### src/rtl/alu_sequencer_if.sv
// alu_sequencer_if
//   Groups the three buses of the 16-bit ALU sequencer:
//     request  : req_valid/req_ready handshake with req_op, req_a, req_b
//     ALU bus  : alu_cmd, alu_a, alu_b, alu_sc_i out; alu_rslt, alu_sc_o, alu_cnd back
//     response : rsp_valid/rsp_ready handshake with rsp_rslt, rsp_sc, rsp_cnd, rsp_err
//   slave  : the sequencer's view
//   master : the requester / ALU / response consumer side
interface alu_sequencer_if;
   logic        req_valid;
   logic        req_ready;
   logic [3:0]  req_op;
   logic [15:0] req_a;
   logic [15:0] req_b;

   logic [3:0]  alu_cmd;
   logic [7:0]  alu_a;
   logic [7:0]  alu_b;
   logic        alu_sc_i;
   logic [7:0]  alu_rslt;
   logic        alu_sc_o;
   logic        alu_cnd;

   logic        rsp_valid;
   logic        rsp_ready;
   logic [15:0] rsp_rslt;
   logic        rsp_sc;
   logic        rsp_cnd;
   logic        rsp_err;

   modport slave (
      input  req_valid, req_op, req_a, req_b,
      output req_ready,
      output alu_cmd, alu_a, alu_b, alu_sc_i,
      input  alu_rslt, alu_sc_o, alu_cnd,
      output rsp_valid, rsp_rslt, rsp_sc, rsp_cnd, rsp_err,
      input  rsp_ready
   );

   modport master (
      output req_valid, req_op, req_a, req_b,
      input  req_ready,
      input  alu_cmd, alu_a, alu_b, alu_sc_i,
      output alu_rslt, alu_sc_o, alu_cnd,
      input  rsp_valid, rsp_rslt, rsp_sc, rsp_cnd, rsp_err,
      output rsp_ready
   );
endinterface

### src/rtl/alu_sequencer.sv
// alu_sequencer
//   Runs one 16-bit operation per accepted request on an external 8-bit
//   combinational ALU, one byte-step per clock, and returns the 16-bit result,
//   carry/shift-out, condition and error flag on a valid/ready response port.
// Ports:
//   clk     : clock, rising edge
//   reset_n : asynchronous active-low reset
//   bus     : alu_sequencer_if.slave (request, ALU and response buses)
// All outputs are registered; the ALU drive for a step is computed from the
// next state so it is valid for the whole cycle the step occupies.
module alu_sequencer (
   input  logic             clk,
   input  logic             reset_n,
   alu_sequencer_if.slave   bus
);

   typedef enum logic [2:0] {IDLE, STEP0, STEP1, STEP2, RESP} state_e;

   localparam logic [3:0] OP_ADD = 4'b0000;
   localparam logic [3:0] OP_SUB = 4'b0001;
   localparam logic [3:0] OP_CMP = 4'b0100;
   localparam logic [3:0] OP_CEQ = 4'b0101;
   localparam logic [3:0] OP_LSL = 4'b0110;
   localparam logic [3:0] OP_LSR = 4'b0111;
   localparam logic [3:0] OP_MOV = 4'b1000;

   typedef struct packed {
      logic [3:0] cmd;
      logic [7:0] a;
      logic [7:0] b;
      logic       sc_i;
   } drive_t;

   // ALU drive for one step. Byte order and carry chaining depend on the op:
   // arithmetic and LSL go low byte first, LSR and the compares go high first.
   // SUB chains the inverted carry because the ALU reports "no borrow" as 1.
   function automatic drive_t step_drive(input logic [3:0]  op,
                                         input logic [1:0]  step,
                                         input logic [15:0] a,
                                         input logic [15:0] b,
                                         input logic        sc_prev);
      drive_t d;
      logic   hi;
      d     = '0;
      hi    = 1'b0;
      d.cmd = op;
      case (op)
         OP_ADD, OP_LSL: begin
            hi     = (step == 2'd1);
            d.sc_i = (step == 2'd1) & sc_prev;
         end
         OP_SUB: begin
            hi     = (step == 2'd1);
            d.sc_i = (step == 2'd1) & ~sc_prev;
         end
         OP_LSR: begin
            hi     = (step == 2'd0);
            d.sc_i = (step == 2'd1) & sc_prev;
         end
         OP_CMP: begin
            hi    = (step != 2'd2);
            d.cmd = (step == 2'd1) ? OP_CEQ : OP_CMP;
         end
         OP_CEQ: begin
            hi = (step == 2'd0);
         end
         default: begin
            hi = (step == 2'd1);
         end
      endcase
      d.a = hi ? a[15:8] : a[7:0];
      d.b = hi ? b[15:8] : b[7:0];
      return d;
   endfunction

   state_e      state_q, state_d;
   logic [3:0]  op_q, op_d;
   logic [15:0] a_q, a_d;
   logic [15:0] b_q, b_d;
   logic        sc_prev_q, sc_prev_d;
   logic        gt_hi_q, gt_hi_d;
   logic        eq_hi_q, eq_hi_d;
   logic [15:0] rslt_q, rslt_d;
   logic        sc_q, sc_d;
   logic        cnd_q, cnd_d;
   logic        err_q, err_d;

   logic        req_ready_q, req_ready_d;
   logic        rsp_valid_q, rsp_valid_d;
   logic [15:0] rsp_rslt_q, rsp_rslt_d;
   logic        rsp_sc_q, rsp_sc_d;
   logic        rsp_cnd_q, rsp_cnd_d;
   logic        rsp_err_q, rsp_err_d;
   logic [3:0]  alu_cmd_q, alu_cmd_d;
   logic [7:0]  alu_a_q, alu_a_d;
   logic [7:0]  alu_b_q, alu_b_d;
   logic        alu_sc_i_q, alu_sc_i_d;

   drive_t      drive;
   logic        cmp_like;

   // Next-state, result accumulation and registered-output computation.
   // Work registers (rslt/sc/cnd/err) are cleared at accept so ops that never
   // capture a field (compares, invalid ops) report zero there.
   always_comb begin
      state_d   = state_q;
      op_d      = op_q;
      a_d       = a_q;
      b_d       = b_q;
      sc_prev_d = sc_prev_q;
      gt_hi_d   = gt_hi_q;
      eq_hi_d   = eq_hi_q;
      rslt_d    = rslt_q;
      sc_d      = sc_q;
      cnd_d     = cnd_q;
      err_d     = err_q;
      drive     = '0;
      cmp_like  = (op_q == OP_CMP) || (op_q == OP_CEQ);

      case (state_q)
         IDLE: begin
            if (bus.req_valid && req_ready_q) begin
               op_d      = bus.req_op;
               a_d       = bus.req_a;
               b_d       = bus.req_b;
               sc_prev_d = 1'b0;
               gt_hi_d   = 1'b0;
               eq_hi_d   = 1'b0;
               rslt_d    = '0;
               sc_d      = 1'b0;
               cnd_d     = 1'b0;
               err_d     = (bus.req_op > OP_MOV);
               state_d   = (bus.req_op > OP_MOV) ? RESP : STEP0;
            end
         end
         STEP0: begin
            sc_prev_d = bus.alu_sc_o;
            gt_hi_d   = bus.alu_cnd;
            eq_hi_d   = bus.alu_cnd;
            if (op_q == OP_LSR) begin
               rslt_d[15:8] = bus.alu_rslt;
            end else if (!cmp_like) begin
               rslt_d[7:0] = bus.alu_rslt;
            end
            state_d = STEP1;
         end
         STEP1: begin
            if (op_q == OP_CMP) begin
               eq_hi_d = bus.alu_cnd;
               state_d = STEP2;
            end else begin
               state_d = RESP;
               if (op_q == OP_CEQ) begin
                  cnd_d = eq_hi_q & bus.alu_cnd;
               end else if (op_q == OP_LSR) begin
                  rslt_d[7:0] = bus.alu_rslt;
               end else begin
                  rslt_d[15:8] = bus.alu_rslt;
               end
               if (op_q inside {OP_ADD, OP_SUB, OP_LSL, OP_LSR}) begin
                  sc_d = bus.alu_sc_o;
               end
            end
         end
         STEP2: begin
            cnd_d   = gt_hi_q | (eq_hi_q & bus.alu_cnd);
            state_d = RESP;
         end
         RESP: begin
            if (rsp_valid_q && bus.rsp_ready) begin
               state_d = IDLE;
            end
         end
         default: begin
            state_d = IDLE;
         end
      endcase

      case (state_d)
         STEP0:   drive = step_drive(op_d, 2'd0, a_d, b_d, sc_prev_d);
         STEP1:   drive = step_drive(op_d, 2'd1, a_d, b_d, sc_prev_d);
         STEP2:   drive = step_drive(op_d, 2'd2, a_d, b_d, sc_prev_d);
         default: drive = '0;
      endcase

      alu_cmd_d  = drive.cmd;
      alu_a_d    = drive.a;
      alu_b_d    = drive.b;
      alu_sc_i_d = drive.sc_i;

      // An invalid op jumps straight to RESP at accept; it holds off rsp_valid
      // for that first RESP cycle so its response appears one edge later.
      req_ready_d = (state_d == IDLE);
      rsp_valid_d = (state_d == RESP) && (state_q != IDLE);
      rsp_rslt_d  = rsp_valid_d ? rslt_d : '0;
      rsp_sc_d    = rsp_valid_d & sc_d;
      rsp_cnd_d   = rsp_valid_d & cnd_d;
      rsp_err_d   = rsp_valid_d & err_d;
   end

   // State and output registers; reset forces IDLE with every output low,
   // including req_ready, which comes up on the first edge after release.
   always_ff @(posedge clk or negedge reset_n) begin
      if (!reset_n) begin
         state_q     <= IDLE;
         op_q        <= '0;
         a_q         <= '0;
         b_q         <= '0;
         sc_prev_q   <= 1'b0;
         gt_hi_q     <= 1'b0;
         eq_hi_q     <= 1'b0;
         rslt_q      <= '0;
         sc_q        <= 1'b0;
         cnd_q       <= 1'b0;
         err_q       <= 1'b0;
         req_ready_q <= 1'b0;
         rsp_valid_q <= 1'b0;
         rsp_rslt_q  <= '0;
         rsp_sc_q    <= 1'b0;
         rsp_cnd_q   <= 1'b0;
         rsp_err_q   <= 1'b0;
         alu_cmd_q   <= '0;
         alu_a_q     <= '0;
         alu_b_q     <= '0;
         alu_sc_i_q  <= 1'b0;
      end else begin
         state_q     <= state_d;
         op_q        <= op_d;
         a_q         <= a_d;
         b_q         <= b_d;
         sc_prev_q   <= sc_prev_d;
         gt_hi_q     <= gt_hi_d;
         eq_hi_q     <= eq_hi_d;
         rslt_q      <= rslt_d;
         sc_q        <= sc_d;
         cnd_q       <= cnd_d;
         err_q       <= err_d;
         req_ready_q <= req_ready_d;
         rsp_valid_q <= rsp_valid_d;
         rsp_rslt_q  <= rsp_rslt_d;
         rsp_sc_q    <= rsp_sc_d;
         rsp_cnd_q   <= rsp_cnd_d;
         rsp_err_q   <= rsp_err_d;
         alu_cmd_q   <= alu_cmd_d;
         alu_a_q     <= alu_a_d;
         alu_b_q     <= alu_b_d;
         alu_sc_i_q  <= alu_sc_i_d;
      end
   end

   assign bus.req_ready = req_ready_q;
   assign bus.rsp_valid = rsp_valid_q;
   assign bus.rsp_rslt  = rsp_rslt_q;
   assign bus.rsp_sc    = rsp_sc_q;
   assign bus.rsp_cnd   = rsp_cnd_q;
   assign bus.rsp_err   = rsp_err_q;
   assign bus.alu_cmd   = alu_cmd_q;
   assign bus.alu_a     = alu_a_q;
   assign bus.alu_b     = alu_b_q;
   assign bus.alu_sc_i  = alu_sc_i_q;

endmodule

### src/flat_wrapper.sv
// flat-port wrapper written by rule: the top's interface ports become plain ports
module alu_sequencer_flat 
  (clk, reset_n, bus_req_valid, bus_req_op, bus_req_a, bus_req_b, bus_req_ready, bus_alu_cmd, bus_alu_a, bus_alu_b, bus_alu_sc_i, bus_alu_rslt, bus_alu_sc_o, bus_alu_cnd, bus_rsp_valid, bus_rsp_rslt, bus_rsp_sc, bus_rsp_cnd, bus_rsp_err, bus_rsp_ready);
  alu_sequencer_if bus_i ();
  input  logic clk;
  input  logic reset_n;
  input wire logic [$bits(bus_i.req_valid)-1:0] bus_req_valid;
  input wire logic [$bits(bus_i.req_op)-1:0] bus_req_op;
  input wire logic [$bits(bus_i.req_a)-1:0] bus_req_a;
  input wire logic [$bits(bus_i.req_b)-1:0] bus_req_b;
  output wire logic [$bits(bus_i.req_ready)-1:0] bus_req_ready;
  output wire logic [$bits(bus_i.alu_cmd)-1:0] bus_alu_cmd;
  output wire logic [$bits(bus_i.alu_a)-1:0] bus_alu_a;
  output wire logic [$bits(bus_i.alu_b)-1:0] bus_alu_b;
  output wire logic [$bits(bus_i.alu_sc_i)-1:0] bus_alu_sc_i;
  input wire logic [$bits(bus_i.alu_rslt)-1:0] bus_alu_rslt;
  input wire logic [$bits(bus_i.alu_sc_o)-1:0] bus_alu_sc_o;
  input wire logic [$bits(bus_i.alu_cnd)-1:0] bus_alu_cnd;
  output wire logic [$bits(bus_i.rsp_valid)-1:0] bus_rsp_valid;
  output wire logic [$bits(bus_i.rsp_rslt)-1:0] bus_rsp_rslt;
  output wire logic [$bits(bus_i.rsp_sc)-1:0] bus_rsp_sc;
  output wire logic [$bits(bus_i.rsp_cnd)-1:0] bus_rsp_cnd;
  output wire logic [$bits(bus_i.rsp_err)-1:0] bus_rsp_err;
  input wire logic [$bits(bus_i.rsp_ready)-1:0] bus_rsp_ready;
  assign bus_i.req_valid = bus_req_valid;
  assign bus_i.req_op = bus_req_op;
  assign bus_i.req_a = bus_req_a;
  assign bus_i.req_b = bus_req_b;
  assign bus_req_ready = bus_i.req_ready;
  assign bus_alu_cmd = bus_i.alu_cmd;
  assign bus_alu_a = bus_i.alu_a;
  assign bus_alu_b = bus_i.alu_b;
  assign bus_alu_sc_i = bus_i.alu_sc_i;
  assign bus_i.alu_rslt = bus_alu_rslt;
  assign bus_i.alu_sc_o = bus_alu_sc_o;
  assign bus_i.alu_cnd = bus_alu_cnd;
  assign bus_rsp_valid = bus_i.rsp_valid;
  assign bus_rsp_rslt = bus_i.rsp_rslt;
  assign bus_rsp_sc = bus_i.rsp_sc;
  assign bus_rsp_cnd = bus_i.rsp_cnd;
  assign bus_rsp_err = bus_i.rsp_err;
  assign bus_i.rsp_ready = bus_rsp_ready;
  alu_sequencer u_core (.clk(clk), .reset_n(reset_n), .bus(bus_i));
endmodule
### config.mk
export PLATFORM = ihp-sg13g2
export DESIGN_NAME = alu_sequencer_flat
export DESIGN_NICKNAME = d
export VERILOG_FILES = /design/src/rtl/alu_sequencer_if.sv /design/src/rtl/alu_sequencer.sv /design/src/flat_wrapper.sv
export SDC_FILE = /design/constraint.sdc
export NUM_CORES = 1
export LEC_CHECK = 0
export BUFFER_PORTS_ARGS = -buffer_cell sg13g2_buf_4
export CORE_ASPECT_RATIO = 2
export CORE_MARGIN = 24
export CORE_UTILIZATION = 45
export DETAILED_ROUTE_END_ITERATION = 8
export PLACE_DENSITY = 0.69
export SYNTH_ARGS = -nofsm -noshare
export SYNTH_HDL_FRONTEND = slang
export SYNTH_SLANG_ARGS = --single-unit
export TNS_END_PERCENT = 20
### constraint.sdc
create_clock -name clk -period 2.27 [get_ports clk]
set_clock_uncertainty 0.15 [all_clocks]
set_input_delay 0.1135 -clock clk [delete_from_list [all_inputs] [get_ports clk]]
set_output_delay 0.1135 -clock clk [all_outputs]
set_load 0.05 [all_outputs]
==> results of run 1 <==
-- cells by family after synthesis --
kind of cell	count (synthesis)
AND/OR/NAND/NOR	139
flip-flops	103
AO/OA/AOI/OAI	93
buffers and inverters	34
multiplexers	19
XOR/XNOR	2
-- metrics by stage --
| stage | util, % | setup slack [ps] | cells | hold WS, ps |
|---|---|---|---|---|
| after global placement | 54.4 | 590 | 499 | 126 |
| final | 63.6 | 510 | 572 | 48.3 |
| after CTS | 63.6 | 494 | 572 | 28.7 |
| after detailed placement | 54.4 | 499 | 499 | 127 |
| after floorplan | - | 901 | 390 | 60.5 |
| after global routing | 63.6 | 339 | 572 | 43.1 |
-- Yosys cell counts, types with 3 or more instances --
cell type  count
nand4_1       14
nand2b_1       8
nand2_1       76
a21oi_1       23
nand3_1       15
o21ai_1       30
a21o_1        18
nor3_1         4
a22oi_1       20
dfrbpq_1     103
inv_1         13
and2_1         3
buf_8          5
buf_1          6
nor2_1         6
buf_2          8
mux2_1        18
-- state kept, by name (all words and copies together) (netlist names), 3 cells and up --
register	count
u_core.a_q	16
u_core.b_q	16
u_core.bus.rsp_rslt	16
u_core.rslt_q	16
u_core.bus.alu_a	8
u_core.bus.alu_b	8
u_core.bus.alu_cmd	4
u_core.op_q	4
u_core.state_q	3
-- what timing repair did --
action	4_1_cts	5_1_grt
endpoints found under the hold margin	98	0
hold buffers	47	0
resized for setup	0	0
-- power by group --
| group | switching, mW | total (mW) | internal (mW) |
|---|---|---|---|
| registers | 0.163 | 3.51 | 3.34 |
| clock network | 0.519 | 1.59 | 1.07 |
| logic | 0.926 | 1.54 | 0.612 |
| total | 1.61 | 6.63 | 5.02 |
-- worst max path at each step --
stage	endpoint	slack, ps	cells past startpoint
6_report	u_core.bus.alu_b[2]	510	6
3_5_place_dp	u_core.bus.alu_a[6]	500	6
3_3_place_gp	u_core.bus.alu_b[4]	590	6
4_1_cts	u_core.bus.alu_a[5]	490	6
5_1_grt	u_core.bus.alu_b[2]	340	6
2_1_floorplan	u_core.bus.alu_sc_i	900	6
-- metal layers --
layer | vias up | share of wire (%) | global-route usage (%)
Metal4 | 0 | 4.7 | 0.236
Metal3 | 103 | 42 | 10.8
Metal5 | - | 0 | 0
Metal2 | 1640 | 53 | 18.7
Metal1 | 1793 | - | -
-- area by class of cell --
cell class,count,area [um^2]
fill,789,6180
inverter,13,70.8
timing repair buffer,177,2370
multi-input combinational,253,2520
sequential,103,5050
clock inverter,9,49.0
clock buffer,17,749
-- critical path: cells and delay by family, from the launching register on --
kind            cells  cell delay (ps)
simple gates        3              770
flops               1              240
buf+inv             1              240
compound gates      2              230
==> run summary, run 1 <==
initial drt markers: 235
final worst path period need: 1760 ps
Final ANT Viol Nets: 0
mapped cell area: 7900 um^2
Total Wirelength: 16600 um
Metal4 WL: 779 um
Synth area leaders: dfrbpq_1, nand2_1, mux2_1
n_taps: 0
Fin. Hold Viols: 0
Metal3 routed WL: 7010 um
largest net degree at the start of global routing: 17
Die Width: 142 um
synth unique cells: 32
Worst path slowest cell: nand4_1
DR pass1 iterations: 4
Port Buffers: 91
Max Fanout on Critical Path: 8
Metal2 Routed Length: 8780 um
CP endpoint kind: flip-flop
GRT Residual Overflow: 0
final net count: 615
setup slack, reg-to-reg: 510 ps
vias in the first global route: 3684
Skew-Pair Late Insertion Delay: 300 ps
commonest non-fill, non-tap cell in the layout: dfrbpq_1
TritonCTS Buffers: 17
simple-gate share of the synthesized area: 15.0%
WHS Endpoint: u_core.b_q[14]
Setup crit start: u_core.state_q[2]
CTS sink count: 103
pwr dens: 614 nW/um^2
die area: 33300 um^2
via count: 3536
most frequent cells in the layout: dfrbpq_1, buf_4, nand2_1
initial core utilization: 46.5%
core area: 17000 um^2
drt drc: 0
reg2reg path depth: 6
failing checks: fanout limit
Worst-Margin Slew: 416 ps
initial antenna violation count: 0
Die Ht: 235 um
final instance area: 10800 um^2
Site Rows: 48
H-tree Lvls: 4
proportion of layout cells with a drive suffix above 1: 20.8%
Fmax achieved: 568 MHz
# Post-CTS Setup Buffers: 0
dominant synthesized flop cell: dfrbpq_1
Max-Cap Viols: 0
Clock Tree Buf Depth: 2
pins over their fanout limit: 1
Final setup viols: 0
largest family of logic cells by synthesized area: simple AND/OR/NAND/NOR gates
GPL Wtd Cong: 0.537
ant diodes: 0
worst reg2reg endpoint: u_core.bus.alu_b[2]
CP Data Arrival Time: 1780 ps
worst setup path class: flip-flop to flip-flop
Worst Hold Depth: 5
vias per cell: 6.18
Post-Syn Nets: 440
I/O pins: 92
CP required: 2290 ps
Hold Startpoint: bus_req_valid
Synth top area share: 63.9%
Yosys top cell by area: dfrbpq_1
maximum VDD drop: 0.00884 V
unrepaired setup endpoints after global routing: false
Root Driver: buf_8
Synth warnings: 1
CTS tree: done
GRT Util Overall: 7.20%
r2r startpoint: u_core.state_q[2]
average wire per cell in the routed design: 29.0 um
startpoint types: flip-flop
final worst path period share: 77.5%
Max Slew Vio Count: 0
Seq/Total Area, Yosys: 63.9%
total power: 6.63 mW
first-pass GRT wire length: 25800 um
mean area per synthesized cell: 20.2 um^2
Synth Instances: 390
Leak: 489 nW
complex-gate fraction of the synthesized area: 12.1%
area share of xor/xnor cells in the synthesized design: 0.368%
setup TNS: 0 ps
clk slew on worst S/H paths: 30 ps
crit path cell chain: or2_2 -> nor3_2 -> nand4_1 -> buf_1 -> a22oi_1 -> a21o_1
Layout area overhead: 36.8%
cell area after placement: 9240 um^2
Hold WC Path Type: input port to flip-flop
DP Wirelength: 12900 um
Yosys reg bits: 103
status: finished, violations left
slowest stage delay, CP: 350 ps
worst relative slew slack: 83.4%
mux contribution to synthesized area: 4.39%
Power figures use the tool's default switching activity.
==> inputs of run 2 (changes only) <==
Settings changed: PLACE_DENSITY 0.69 to 0.72.
Clock period 2.27 ns to 1.47 ns, I/O delays scaled along.
==> run summary, run 2 (synthesis gave the netlist of run 1 again) <==
total power: 10.5 mW (+58%)
Port Buffers: 91 (unchanged)
I/O pins: 92 (unchanged)
Final ANT Viol Nets: 0 (unchanged)
die area: 33300 um^2 (unchanged)
drt drc: 0 (unchanged)
Die Ht: 235 um (unchanged)
Metal2 Routed Length: 9440 um (+7.5%)
CP Data Arrival Time: 1430 ps (-350 ps)
most frequent cells in the layout: dfrbpq_1, buf_4, nand2_1
n_taps: 0 (unchanged)
final instance area: 11200 um^2 (+3.9%)
initial drt markers: 290 (+23%)
commonest non-fill, non-tap cell in the layout: dfrbpq_1
gr busiest metal: Metal2
failing checks: fanout limit
reg2reg path depth: 7 (+1)
cell area after placement: 9420 um^2 (+1.9%)
TritonCTS Buffers: 17 (unchanged)
initial core utilization: 46.5% (unchanged)
GRT Util Overall: 7.40% (+0.20 points)
Fmax achieved: 713 MHz (+25%)
Final setup viols: 0 (unchanged)
largest net degree at the start of global routing: 17 (unchanged)
GPL Wtd Cong: 0.544 (+1.3%)
worst setup path class: flip-flop to flip-flop
worst relative slew slack: 90.0% (+6.6 points)
status: finished, violations left
Worst Hold Depth: 4 (-1)
pins over their fanout limit: 1 (unchanged)
final net count: 649 (+5.5%)
core area: 17000 um^2 (unchanged)
maximum VDD drop: 0.0300 V (+240%)
CP required: 1490 ps (-800 ps)
clk slew on worst S/H paths: 30 ps (about the same)
ant diodes: 0 (unchanged)
proportion of layout cells with a drive suffix above 1: 24.6% (+3.8 points)
Worst-Margin Slew: 251 ps (-165 ps)
startpoint types: flip-flop
Root Driver: buf_8
Hold WC Path Type: input port to flip-flop
Max Slew Vio Count: 0 (unchanged)
Total Wirelength: 17500 um (+5.8%)
final worst path period share: 95.5% (+18 points)
Metal3 routed WL: 7060 um (+0.71%)
vias in the first global route: 3731 (+1.3%)
DR pass1 iterations: 5 (+1)
GR Util Metal2: 19.9% (+1.2 points)
DP Wirelength: 13000 um (+0.78%)
final worst path period need: 1400 ps (-356 ps)
Skew-Pair Late Insertion Delay: 300 ps (about the same)
Max-Cap Viols: 0 (unchanged)
first-pass GRT wire length: 26300 um (+2.0%)
CTS tree: done
Clock Tree Buf Depth: 2 (unchanged)
Die Width: 142 um (unchanged)
average wire per cell in the routed design: 28.9 um (-0.15%)
Max Fanout on Critical Path: 6 (-2)
pwr dens: 935 nW/um^2 (+52%)
Site Rows: 48 (unchanged)
CTS sink count: 103 (unchanged)
Layout area overhead: 42.2%
GRT Residual Overflow: 0 (unchanged)
H-tree Lvls: 4 (unchanged)
via count: 3729 (+5.5%)
Global Route Metal3 Usage: 10.4% (-0.37 points)
Fin. Hold Viols: 0 (unchanged)
grt Metal4 use: 0.403% (+0.17 points)
CP endpoint kind: flip-flop
initial antenna violation count: 0 (unchanged)
vias per cell: 6.15 (-0.46%)
setup TNS: 0 ps (unchanged)
Leak: 471 nW (-3.7%)
Metal4 WL: 1030 um (+32%)
run 2: layer usage:
metal,vias up,share of wire [%]
Metal1,1877,-
Metal2,1732,54
Metal3,120,40
Metal4,0,5.9
Metal5,-,0
run 2: area by class of cell:
| type | count | area (um^2) |
|---|---|---|
| fill | 754 | 5750 |
| sequential | 103 | 5050 |
| timing repair buffer | 211 | 2790 |
| multi-input combinational | 253 | 2530 |
| clock buffer | 17 | 749 |
| inverter | 13 | 70.8 |
| clock inverter | 9 | 49.0 |
run 2: final timing paths:
| path | startpoint | end | slack, ps |
|---|---|---|---|
| hold / removal | bus_rsp_ready | u_core.bus.rsp_valid | 90 |
| hold reg to reg | u_core.cnd_q | u_core.cnd_q | 140 |
| setup reg to reg | u_core.state_q[0] | u_core.bus.alu_b[7] | 70 |
| max in group asynchronous | reset_n | u_core.bus.alu_sc_i | 430 |
| setup / recovery | u_core.state_q[0] | u_core.bus.alu_b[7] | 70 |
| min in group asynchronous | reset_n | u_core.bus.alu_a[4] | 230 |
run 2: worst max-delay path: stages, from the launching register on:
cell and delay, ps:
dfrbpq_1 180, or2_2 170, nor3_2 130, buf_8 110, buf_4 110, buf_2 120
mux2_1 180, a21o_1 130
run 2: through the flow:
stage | hold slack, ps | setup WS (ps) | utilization (%) | instances
4_1_cts | 73.6 | 8.21 | 64.9 | 593
5_1_grt | 102 | -42.3 | 66.1 | 606
2_1_floorplan | 20.5 | 101 | - | 390
6_report | 91.5 | 66.7 | 66.1 | 606
3_3_place_gp | 95.8 | 11.3 | 55.4 | 518
3_5_place_dp | 98.5 | -21.6 | 55.4 | 518
run 2: what timing repair did:
item,in CTS,in global routing
setup buffers,0,14
setup endpoints to repair,12,55
gates resized for setup,4,20
hold buffers,49,0
pin swaps,1,16
hold endpoints to repair,110,0
run 2: where the power goes:
part,total [mW],switching (mW),internal (mW)
Combinational,2.66,1.52,1.14
Sequential,5.39,0.227,5.17
Clock,2.45,0.800,1.65
==> inputs of run 3 (changes only) <==
Settings changed: REMOVE_ABC_BUFFERS from default to 1.
==> run summary, run 3 (synthesis gave the netlist of run 1 again) <==
status: finished, violations left
failing checks: fanout limit
DR pass1 iterations: 4 (-1)
clk slew on worst S/H paths: 30 ps (about the same)
final worst path period share: 94.3% (-1.2 points)
CTS sink count: 103 (unchanged)
Layout Utilization: 66.1% (about the same)
GPL Wtd Cong: 0.544 (+0.11%)
commonest non-fill, non-tap cell in the layout: dfrbpq_1
Max Slew Vio Count: 0 (unchanged)
via count: 3716 (-0.35%)
Metal2 Routed Length: 9470 um (+0.26%)
n_taps: 0 (unchanged)
most frequent cells in the layout: dfrbpq_1, buf_4, nand2_1
Sw Ratio: 24.5% (+0.18 points)
Worst-Margin Slew: 258 ps (+6.84 ps)
first-pass GRT wire length: 26600 um (+1.3%)
Max-Cap Viols: 0 (unchanged)
Fill cells: 754 (unchanged)
Port Buffers: 91 (unchanged)
maximum VDD drop: 0.0121 V (-60%)
ant diodes: 0 (unchanged)
I/O pins: 92 (unchanged)
Fmax achieved: 722 MHz (+1.3%)
Die Width: 142 um (unchanged)
Psw: 2.57 mW (+0.63%)
Clk pwr share: 23.3% (about the same)
Root Driver: buf_8
proportion of layout cells with a drive suffix above 1: 23.1% (-1.5 points)
Die Ht: 235 um (unchanged)
vias per cell: 6.04 (-1.8%)
CP Data Arrival Time: 1410 ps (-20 ps)
Final ANT Viol Nets: 0 (unchanged)
Layout area overhead: 42.2% (about the same)
core area: 17000 um^2 (unchanged)
initial core utilization: 46.5% (unchanged)
final net count: 658 (+1.4%)
Max Fanout on Critical Path: 8 (+2)
Clock Tree Buf Depth: 2 (unchanged)
CTS tree: done
Logic pwr share: 25.2% (about the same)
CP required: 1490 ps (about the same)
DP Wirelength: 13200 um (+1.3%)
drt drc: 0 (unchanged)
Fin. Hold Viols: 0 (unchanged)
Skew-Pair Late Insertion Delay: 300 ps (about the same)
startpoint types: flip-flop
vias in the first global route: 3776 (+1.2%)
CP endpoint kind: flip-flop
largest net degree at the start of global routing: 17 (unchanged)
average wire per cell in the routed design: 28.0 um (-3.1%)
initial antenna violation count: 0 (unchanged)
GRT Residual Overflow: 0 (unchanged)
TritonCTS Buffers: 17 (unchanged)
fin worst setup slack: 84.3 ps (+17.7 ps)
Leak: 467 nW (-0.72%)
Final setup viols: 0 (unchanged)
pwr dens: 934 nW/um^2 (-0.12%)
final worst path period need: 1390 ps (-17.7 ps)
GRT Util Overall: 7.37% (-0.034 points)
Metal3 routed WL: 7120 um (+0.74%)
H-tree Lvls: 4 (unchanged)
Int Pwr: 7.92 mW (-0.34%)
DP Worst Slack: -37.0 ps (-15.4 ps)
die area: 33300 um^2 (unchanged)
initial drt markers: 220 (-24%)
Site Rows: 48 (unchanged)
pins over their fanout limit: 1 (unchanged)
worst relative slew slack: 89.7% (-0.27 points)
sequential share of power: 51.4% (about the same)
worst setup path class: flip-flop to flip-flop
Hold WC Path Type: input port to flip-flop
Total Wirelength: 17300 um (-1.6%)
Metal4 WL: 666 um (-35%)
-- run 3: through the flow --
step | hold WS, ps | cell area [um^2] | TNS [ps] | total power, mW | std cells
after CTS | 62.9 | 11100 | 0 | 10.4 | 602
after global placement | 99.0 | 9480 | -3.74 | 7.79 | 526
after floorplan | 20.5 | 7630 | -41510 | 6.85 | 369
after detailed placement | 102 | 9480 | -309 | 7.88 | 526
final | 117 | 11200 | 0 | 10.5 | 615
after global routing | 114 | 11200 | -7.98 | 10.9 | 615
-- run 3: what timing repair did --
item,4_1_cts,5_1_grt
setup buffers,2,13
pin swaps,3,8
cloned,0,0
setup endpoints to repair,12,49
hold buffers,48,0
hold endpoints to repair,107,0
resized for setup,0,8
-- run 3: final timing paths --
kind	from	to	slack (ps)	cells after the start
max in group asynchronous	reset_n	u_core.bus.alu_b[6]	480	4
worst min register to register	u_core.b_q[10]	u_core.b_q[10]	140	2
worst max register to register	u_core.state_q[0]	u_core.bus.rsp_rslt[13]	80	7
min in group asynchronous	reset_n	u_core.a_q[14]	350	3
worst max-delay path	u_core.state_q[0]	u_core.bus.rsp_rslt[13]	80	7
worst min-delay path	bus_rsp_ready	u_core.bus.rsp_rslt[12]	120	5
-- run 3: cell type report --
type                    instances  area (um^2)  share of cell area, %
repair buffers                220         2790                   24.8
clock inverters                 9         49.0                  0.436
multi-input cells             253         2530                   22.5
inverters                      13         70.8                  0.630
flip-flops and latches        103         5050                   44.9
clock buffers                  17          749                   6.67
-- run 3: power groups by stage --
stage	sequential (mW)	clock [mW]	combinational [mW]
after floorplan	5.79	0	1.07
after global placement	5.41	0	2.38
after detailed placement	5.42	0	2.46
after CTS	5.40	2.47	2.55
after global routing	5.45	2.58	2.87
final	5.39	2.45	2.65
-- run 3: critical path, cell delays in order, from the launching register on --
cell      delay, ps
dfrbpq_1        180
buf_1           140
nor2b_2         160
nand4_1         110
buf_2           120
a21oi_2         180
o21ai_1         150
a21oi_1          80
-- run 3: layer usage --
metal   global-route usage (%)  up-vias  share of wire (%)
Metal3                    10.5      121                 41
Metal2                    19.7     1703                 55
Metal5                       0        -                  0
Metal1                       -     1892                  -
Metal4                   0.320        0                3.9
